File: src/rtl/decode_pkg.sv
// decode_pkg: ALU encodings, MIPS opcode/function constants and the decoded-entry record
package decode_pkg;
  typedef enum logic [3:0] {
    ALU_AND   = 4'b0000, ALU_OR   = 4'b0001, ALU_XOR  = 4'b0010, ALU_CMPZ  = 4'b0011,
    ALU_LEZ   = 4'b0100, ALU_SLL  = 4'b0101, ALU_SRA  = 4'b0110, ALU_SRL   = 4'b0111,
    ALU_SLT   = 4'b1000, ALU_SLTU = 4'b1001, ALU_ADDU = 4'b1010, ALU_SUBU  = 4'b1011,
    ALU_DIV   = 4'b1100, ALU_DIVU = 4'b1101, ALU_MULT = 4'b1110, ALU_MULTU = 4'b1111
  } alu_op_e;
  localparam logic [5:0] OP_SPECIAL = 6'h00, OP_REGIMM = 6'h01, OP_J = 6'h02, OP_JAL = 6'h03;
  localparam logic [5:0] OP_BEQ = 6'h04, OP_BNE = 6'h05, OP_BLEZ = 6'h06, OP_BGTZ = 6'h07;
  localparam logic [5:0] OP_ADDIU = 6'h09, OP_SLTI = 6'h0A, OP_SLTIU = 6'h0B, OP_ANDI = 6'h0C;
  localparam logic [5:0] OP_ORI = 6'h0D, OP_XORI = 6'h0E, OP_LUI = 6'h0F;
  localparam logic [5:0] OP_LB = 6'h20, OP_LH = 6'h21, OP_LW = 6'h23, OP_LBU = 6'h24, OP_LHU = 6'h25;
  localparam logic [5:0] OP_SB = 6'h28, OP_SH = 6'h29, OP_SW = 6'h2B;
  localparam logic [5:0] FN_SLL = 6'h00, FN_SRL = 6'h02, FN_SRA = 6'h03, FN_SLLV = 6'h04;
  localparam logic [5:0] FN_SRLV = 6'h06, FN_SRAV = 6'h07, FN_JR = 6'h08, FN_JALR = 6'h09;
  localparam logic [5:0] FN_MFHI = 6'h10, FN_MTHI = 6'h11, FN_MFLO = 6'h12, FN_MTLO = 6'h13;
  localparam logic [5:0] FN_MULT = 6'h18, FN_MULTU = 6'h19, FN_DIV = 6'h1A, FN_DIVU = 6'h1B;
  localparam logic [5:0] FN_ADDU = 6'h21, FN_SUBU = 6'h23, FN_AND = 6'h24, FN_OR = 6'h25;
  localparam logic [5:0] FN_XOR = 6'h26, FN_SLT = 6'h2A, FN_SLTU = 6'h2B;
  typedef struct packed {
    alu_op_e     alu_op;
    logic        reg_wr_en, mem_wr_en, use_alu, pc_branch, pc_jump, i_type, j_type, r_type, illegal;
    logic [4:0]  rs, rt, dest, shamt;
    logic [31:0] imm;
  } decoded_t;
endpackage

File: src/rtl/decode_fields.sv
// decode_fields: combinational decode of one instruction word into a decoded entry
module decode_fields
  import decode_pkg::*;
(
  input  logic [31:0] instr,
  output decoded_t    dec,
  output logic        muldiv,
  output logic        hilo_use
);
  logic [5:0] op, fn;
  logic r_type, j_type, ok, store, branch, no_wr;
  alu_op_e alu;
  assign op = instr[31:26];
  assign fn = instr[5:0];
  assign r_type = op == OP_SPECIAL;
  assign j_type = op[5:1] == 5'b00001;
  assign muldiv = r_type & (fn[5:2] == 4'b0110);
  assign hilo_use = muldiv | (r_type & (fn[5:2] == 4'b0100));
  assign store = op[5:3] == 3'b101;
  assign branch = (op == OP_REGIMM) | (op[5:2] == 4'b0001);
  assign no_wr = muldiv | (r_type & (fn == FN_MTHI | fn == FN_MTLO | fn == FN_JR)) | store | branch | (op == OP_J);
  // opcode / function tables: ALU operation and legality
  always_comb begin
    alu = ALU_AND;
    ok = 1'b1;
    case (op)
      OP_SPECIAL:
        case (fn)
          FN_SLL, FN_SLLV: alu = ALU_SLL;
          FN_SRL, FN_SRLV: alu = ALU_SRL;
          FN_SRA, FN_SRAV: alu = ALU_SRA;
          FN_MULT:         alu = ALU_MULT;
          FN_MULTU:        alu = ALU_MULTU;
          FN_DIV:          alu = ALU_DIV;
          FN_DIVU:         alu = ALU_DIVU;
          FN_ADDU:         alu = ALU_ADDU;
          FN_SUBU:         alu = ALU_SUBU;
          FN_AND:          alu = ALU_AND;
          FN_OR:           alu = ALU_OR;
          FN_XOR:          alu = ALU_XOR;
          FN_SLT:          alu = ALU_SLT;
          FN_SLTU:         alu = ALU_SLTU;
          FN_JR, FN_JALR, FN_MFHI, FN_MTHI, FN_MFLO, FN_MTLO: alu = ALU_AND;
          default:         ok = 1'b0;
        endcase
      OP_REGIMM: begin
        alu = ALU_CMPZ;
        ok = instr[19:17] == 3'b000;
      end
      OP_BEQ, OP_BNE:   alu = ALU_XOR;
      OP_BLEZ, OP_BGTZ: alu = ALU_LEZ;
      OP_ADDIU:         alu = ALU_ADDU;
      OP_SLTI:          alu = ALU_SLT;
      OP_SLTIU:         alu = ALU_SLTU;
      OP_ANDI:          alu = ALU_AND;
      OP_ORI:           alu = ALU_OR;
      OP_XORI:          alu = ALU_XOR;
      OP_J, OP_JAL, OP_LUI, OP_LB, OP_LH, OP_LW, OP_LBU, OP_LHU, OP_SB, OP_SH, OP_SW: alu = ALU_AND;
      default:          ok = 1'b0;
    endcase
  end
  // assemble the entry; illegal words still flow but never write state
  always_comb begin
    dec.alu_op = alu;
    dec.reg_wr_en = ok & ~no_wr;
    dec.mem_wr_en = ok & store;
    dec.use_alu = ~op[0];
    dec.pc_branch = branch;
    dec.pc_jump = (r_type & (fn[5:1] == 5'b00100)) | j_type;
    dec.i_type = ~r_type & ~j_type;
    dec.j_type = j_type;
    dec.r_type = r_type;
    dec.illegal = ~ok;
    dec.rs = instr[25:21];
    dec.rt = instr[20:16];
    dec.dest = r_type ? instr[15:11] : ((op == OP_JAL) | ((op == OP_REGIMM) & instr[20])) ? 5'd31 : instr[20:16];
    dec.shamt = instr[10:6];
    dec.imm = (op == OP_LUI) ? {instr[15:0], 16'h0000} :
              (op == OP_ANDI | op == OP_ORI | op == OP_XORI) ? {16'h0000, instr[15:0]} :
              {{16{instr[15]}}, instr[15:0]};
  end
endmodule

File: src/rtl/instruction_decode_pipe.sv
// instruction_decode_pipe: decode stage feeding a small FIFO, with HI/LO hazard stall and flush
module instruction_decode_pipe
  import decode_pkg::*;
#(
  parameter int FIFO_DEPTH    = 4,
  parameter int MULDIV_CYCLES = 32
) (
  input  logic        clk,
  input  logic        reset,
  input  logic        in_valid,
  output logic        in_ready,
  input  logic [31:0] instr,
  input  logic        flush,
  output logic        out_valid,
  input  logic        out_ready,
  output logic [3:0]  alu_op,
  output logic        reg_wr_en,
  output logic        mem_wr_en,
  output logic        use_alu,
  output logic        pc_branch,
  output logic        pc_jump,
  output logic        i_type,
  output logic        j_type,
  output logic        r_type,
  output logic        illegal,
  output logic [4:0]  rs,
  output logic [4:0]  rt,
  output logic [4:0]  dest,
  output logic [4:0]  shamt,
  output logic [31:0] imm,
  output logic        hilo_busy
);
  localparam int AW = $clog2(FIFO_DEPTH);
  localparam int CW = $clog2(MULDIV_CYCLES + 1);
  decoded_t in_dec, head;
  decoded_t mem_q [FIFO_DEPTH];
  logic [AW-1:0] wptr_q, wptr_d, rptr_q, rptr_d;
  logic [AW:0] cnt_q, cnt_d;
  logic [CW-1:0] busy_q, busy_d;
  logic muldiv, hilo_use, full, stall, push, pop;
  decode_fields u_dec (.instr(instr), .dec(in_dec), .muldiv(muldiv), .hilo_use(hilo_use));
  assign full = cnt_q == (AW+1)'(FIFO_DEPTH);
  assign hilo_busy = busy_q != '0;
  assign stall = hilo_busy & hilo_use;
  assign in_ready = ~full & ~flush & ~stall;
  assign out_valid = cnt_q != '0;
  assign push = in_valid & in_ready;
  assign pop = out_valid & out_ready & ~flush;
  // pointer/count/busy next state; flush wins over push and pop, busy keeps counting
  always_comb begin
    wptr_d = flush ? '0 : wptr_q + AW'(push);
    rptr_d = flush ? '0 : rptr_q + AW'(pop);
    cnt_d = flush ? '0 : cnt_q + (AW+1)'(push) - (AW+1)'(pop);
    busy_d = (push & muldiv) ? CW'(MULDIV_CYCLES) : busy_q - CW'(hilo_busy);
  end
  // control state with asynchronous reset
  always_ff @(posedge clk or posedge reset) begin
    if (reset) begin
      wptr_q <= '0;
      rptr_q <= '0;
      cnt_q <= '0;
      busy_q <= '0;
    end else begin
      wptr_q <= wptr_d;
      rptr_q <= rptr_d;
      cnt_q <= cnt_d;
      busy_q <= busy_d;
    end
  end
  // entry storage needs no reset; validity is tracked by the count
  always_ff @(posedge clk) begin
    if (push) mem_q[wptr_q] <= in_dec;
  end
  assign head = mem_q[rptr_q];
  assign alu_op = head.alu_op;
  assign reg_wr_en = head.reg_wr_en;
  assign mem_wr_en = head.mem_wr_en;
  assign use_alu = head.use_alu;
  assign pc_branch = head.pc_branch;
  assign pc_jump = head.pc_jump;
  assign i_type = head.i_type;
  assign j_type = head.j_type;
  assign r_type = head.r_type;
  assign illegal = head.illegal;
  assign rs = head.rs;
  assign rt = head.rt;
  assign dest = head.dest;
  assign shamt = head.shamt;
  assign imm = head.imm;
endmodule

File: config.mk
export PLATFORM = ihp-sg13g2
export DESIGN_NAME = instruction_decode_pipe
export DESIGN_NICKNAME = d
export VERILOG_FILES = /design/src/rtl/decode_pkg.sv /design/src/rtl/decode_fields.sv /design/src/rtl/instruction_decode_pipe.sv
export SDC_FILE = /design/constraint.sdc
export NUM_CORES = 1
export LEC_CHECK = 0
export BUFFER_PORTS_ARGS = -buffer_cell sg13g2_buf_4
export CORE_ASPECT_RATIO = 0.75
export CORE_UTILIZATION = 40
export DETAILED_ROUTE_END_ITERATION = 8
export PLACE_DENSITY = 0.58
export SYNTH_ARGS = -nofsm -noshare
export SYNTH_HDL_FRONTEND = slang
export SYNTH_SLANG_ARGS = --single-unit
File: constraint.sdc
create_clock -name clk -period 3.3 [get_ports clk]
set_input_delay 0.66 -clock clk [delete_from_list [all_inputs] [get_ports clk]]
set_output_delay 0.66 -clock clk [all_outputs]
set_load 0.1 [all_outputs]
* Word-level counts from Yosys, hierarchy flattened
Memories as Yosys holds them, arrays and structs flattened. Index checks and enable logic that the tools add are counted.
Storage, ports and cells: register bits after elaboration 13, RAM bits 260, bits of input ports 37, output and inout bits 68, word-level logic and storage cells 122, memories kept 1
Memories:
- mem_q | words 4, width 65, rd ports 1, clocked after memory_dff 0, write ports 1, line instruction_decode_pipe.sv:36 | decoded_t mem_q [FIFO_DEPTH];
Cells by class: add/sub/neg operators 5, equality and inequality tests 51, muxes and demuxes 14, bitwise logic cells 35, reduce and logical (&&, ||, !) cells 12
Operator list (number):
- $eq 6x6->1 const B | 15
- $mux 32 | 2
- $eq 6x4->1 const B | 9
- $pmux 4 s13 | 1
- $eq 6x5->1 const B | 8
- $eq 6x3->1 const B | 7
- $pmux 4 s8 | 1
- $eq 6x2->1 const B | 4
- $reduce_or 23->1 | 1
- $reduce_or 21->1 | 1
- $and 1x1->1 | 15
- $logic_not 6->1 | 2
- $or 1x1->1 | 12
- $mux 5 | 2
- $eq 4x3->1 const B | 2
- $not 1->1 | 8
- $reduce_or 2->1 | 4
- $eq 3x3->1 const B | 2
- $eq 6x1->1 const B | 1
- $mux 6 | 1
- $reduce_bool 6->1 | 1
- $sub 6x1->6 | 1
- $eq 5x1->1 const B | 1
- $eq 5x3->1 const B | 1
- 11 further kinds | 15

* Depth between registers and ports, before layout
depth in word-level cells 10, gate-level depth with buffers 10, mapped depth without buffers 5

* Cells and area by module
From an unflattened synthesis, not the netlist that was laid out.
Second synthesis, totals: cells, all modules 913, area, all modules 23911.6 um2
Modules (own cells, without submodules):
- instruction_decode_pipe | times used 1, cells each 719, area an instance 22126.6 um2, sequential area each 13373.9 um2
- decode_fields | times used 1, cells each 194, area an instance 1785.0 um2, sequential area each 0.0 um2

* Worst setup path before layout
OpenSTA, ideal clock, no wires.
path type input -> output, from input port instr[28], to output port in_ready, data arrival time 1.946 ns, required time 2.640 ns, slack 0.694 ns, cell stages on the path 5, buffers on the path 2, cell sequence buf_4 -> or4_1 -> buf_4 -> nor3_2 -> a221oi_1
On the way: word-level cells in the longest chain between the ends 6, elaborated cells on any way between the ends 7, classes of those cells 6 x bitwise; 1 x reduce/logical
RTL lines:
- start, declared | line instruction_decode_pipe.sv:12 | input logic [31:0] instr,
- $logic_not 6->1 * | line decode_fields.sv:15 | assign r_type = op == OP_SPECIAL;
- $and 1x1->1 (on tied branches) | line decode_fields.sv:17, decode_fields.sv:18
- $or 1x1->1 * | line decode_fields.sv:18 | assign hilo_use = muldiv | (r_type & (fn[5:2] == 4'b0100));
- $and 1x1->1 * | line instruction_decode_pipe.sv:44 | assign stall = hilo_busy & hilo_use;
- $not 1->1 * | line instruction_decode_pipe.sv:45 | assign in_ready = ~full & ~flush & ~stall;
- $and 1x1->1 * | line instruction_decode_pipe.sv:45
- end, declared | line instruction_decode_pipe.sv:11 | output logic in_ready,
Mark *: on every way between the ends. The rest lies on a longest branch, timed or not.

* Final worst setup path
from register rptr_q[0], to output port dest[0]
On the way: word-level cells in the longest chain between the ends 1
RTL lines:
- start, declared | line instruction_decode_pipe.sv:37 | logic [AW-1:0] wptr_q, wptr_d, rptr_q, rptr_d;
- start signal, assigned | line instruction_decode_pipe.sv:65 | rptr_q <= rptr_d;
- $mem_v2 4x65
- end, declared | line instruction_decode_pipe.sv:28 | output logic [4:0] dest,
No other way between the ends.

==> results_dict.tcl <==
set metrics [dict create \
    status "finished clean" \
    synth_area_um2 24500 \
    final-instance-count-excl-fill 1356 \
    count_of_buffers_from_port_buffering 104 \
    crit_path_end_kind "primary output" \
    cp-start-kind "flop" \
    fin_tns_setup_ns 0 \
    timing.fmax_ghz 0.407 \
    grt_pass1_wl_um 68400 \
    post_synth_num_cell_types 35 \
    pins_over_their_fanout_limit 0 \
    power.leakage_nw 2150 \
    dominantRegCellSynth "dfrbpq_1" \
    metal4_wirelength_from_detailed_routing_um 142 \
    core_area_um2 60400 \
    drtAntennaViolNets 0 \
    routabilityCongestion 0.486 \
    synth.yosys.seq_area_share 0.546 \
    critPathKind "flop to primary output" \
    yosys-top-cells-count "dfrbpq_1 (273), mux2_1 (250), mux4_1 (65)" \
    drt-vias-per-instance 5.88 \
    power_report.internal_total_w 0.00873 \
    netlist.area_leader.share 0.546 \
    die-area_um2 79900 \
    final_hold_viol_count 0 \
    initial_detailed_routing_violation_count 284 \
    routed_wire_length_per_instance_um 33.7 \
    ios 105 \
    synthesis.area_per_instance_um2 26.3 \
    timing.final.setup_violations 0 \
    rows 56 \
    nWellTaps 0 \
    post_route_cells_drive_above_1_share 0.131 \
    fin_skew_ns 0.00427 \
    worst_slack_ns 0.841 \
    pin_count_of_the_biggest_net_entering_global_routing 9 \
    cts_inserted_buffers 44 \
    finalWorstPathRequiredPeriod_ns 2.46 \
    timing.reg2reg.worst_path_depth 7 \
    cts_tree "built" \
    grt_use_metal3 0.138 \
    worstPathMaxFanout 8 \
    first_global_vias 8969 \
    detail_route.wirelength.metal2_um 22600 \
    timing.hold.ws_ns 0.293 \
    groute.layer.metal4.usage 0 \
    grt_busiest_layer "Metal2" \
    fillerInstances 3293 \
    total_routing_usage_gr 0.0753 \
    hpwlAfterDp_um 34900 \
    worstPathArrival_ns 1.80 \
    antenna_found_initial 0 \
    globalRoute.totalOverflow 0 \
    post_cts_resized 0 \
    clock_tree.htree_level_count 3 \
    initial_core_util 0.406 \
    metal3RoutedLength_um 23000 \
    clk_pin_slew_ns 0.02 \
    part_of_the_power_in_registers 0.469 \
    worst_ep_required_time_ns 2.64 \
    pre_cts_ws_ns 0.672 \
    p_sw_frac 0.257 \
    cts-root-to-sink-buffers 3 \
    p_total_w 0.0117 \
    switching_power_w 0.00302 \
    final.period_utilization 0.745 \
    slew_headroom 0.811 \
    post_synth_inst_count 930 \
    clk_root_buffer_cell "buf_16" \
    groute.layer.metal2.usage 0.165 \
    n_antenna_cell 0 \
    detailedRoute.firstPassIterationCount 4 \
    worst_slew_pin_slew_ns 0.474 \
    post-synth-top-count-cell "dfrbpq_1" \
    post-synth-top-area-cell "dfrbpq_1" \
    hp-class "flop to flop" \
    finish.net_count 1388 \
    yosys_warnings 1 \
    post_cts_hold_buffer_count 0 \
    comb_power_share 0.254 \
    vias 7980 \
    grt_setup_unrepaired "false" \
    postSynthRegisterBits 273 \
    power_density_nw_per_um2 402 \
    area_overhead_of_the_layout_relative_to_synthesis_pct 19.4 \
    slew_violations 0 \
    post_synth_main_area_contributors "dfrbpq_1 (55%), mux2_1 (19%), mux4_1 (10%)" \
    drv_cap 0 \
    chipWidth_um 321 \
    clockPowerShare 0.278 \
    clock_sink_count 273 \
    dp_cells 1305 \
    insertion_delay_ns 0.27 \
    route.detailed.drc 0 \
    cts_post_setup_buffers_inserted 0 \
    chipHeight_um 249 \
    hold_path_depth 2 \
    power.ir.vdd_worst_uv 10800 \
    finalWirelength_um 45700 \
]
final cells by class:
type / instances / area [um^2] / share of cell area
Clock buffer: 50 / 2270 / 0.0776
Clock inverter: 1 / 5.44 / 0.000186
Inverter: 13 / 70.8 / 0.00242
Multi-Input combinational cell: 561 / 9430 / 0.322
Sequential cell: 273 / 13400 / 0.457
Tie cell: 260 / 1890 / 0.0645
Timing Repair Buffer: 198 / 2210 / 0.0756
per-stage QoR:
stage / area (um^2) / util
floorplan: 26400 / -
global placement: 27000 / 0.447
detailed placement: 27000 / 0.447
CTS: 29200 / 0.485
global route: 29200 / 0.485
finish: 29200 / 0.485
power groups by stage:
stage	combinational [W]	sequential (W)	clock, W
2_1_floorplan	0.00244	0.00543	0
3_5_place_dp	0.00301	0.00554	0
3_3_place_gp	0.00301	0.00554	0
5_1_grt	0.00314	0.00555	0.00341
4_1_cts	0.00303	0.00551	0.00328
6_report	0.00298	0.00550	0.00326
critical path: stages (launching register included):
cell,delay (ns)
dfrbpq_1,0.39
buf_2,0.26
buf_1,0.36
mux4_1,0.36
buf_4,0.16
path summary, 6_finish.rpt:
path                              start      endpoint  slack, ns
max reg2reg                   busy_q[2]  mem_q[1][45]       1.29
min in group asynchronous         reset     wptr_q[1]       0.73
min reg2reg                mem_q[2][59]  mem_q[2][59]       0.29
min                        mem_q[2][59]  mem_q[2][59]       0.29
max in group asynchronous         reset     rptr_q[0]       2.27
max                           rptr_q[0]       dest[0]       0.84
state kept, by name, indices dropped and copies added (netlist names):
| signal | flops |
|---|---|
| busy_q | 6 |
| cnt_q | 3 |
| mem_q | 260 |
| rptr_q | 2 |
| wptr_q | 2 |
metal layers:
metal,up-vias,part of all wire
Metal5,-,0
Metal4,0,0.0031
Metal3,37,0.50
Metal2,3671,0.49
Metal1,4272,-
logic make-up after synthesis:
| family | after synthesis | synth area share |
|---|---|---|
| mux | 315 | 0.286 |
| xor+xnor | 7 | 0.00415 |
| simple gates | 143 | 0.0539 |
| other cells | 1 | 0.000296 |
| flops | 273 | 0.546 |
| compound gates | 96 | 0.0406 |
| buf+inv | 95 | 0.0685 |
cells in the final DEF, fill, tap and decap left out, drive strengths merged:
cell	netlist	layout
a221oi	5	5
or3	1	1
nand2	15	15
mux4	65	65
inv	13	14
nor4	7	7
nor2b	22	22
and2	6	6
xor2	4	4
nand2b	13	13
dfrbpq	273	273
or4	3	3
nor2	37	37
and4	1	1
mux2	250	250
a22oi	9	9
nand3b	4	4
buf	82	248
a21o	22	22
or2	9	9
a21oi	17	17
nand3	17	17
xnor2	3	3
o21ai	43	43
tiehi	1	260
nor3	8	8
(Power assumes the default switching activity.)
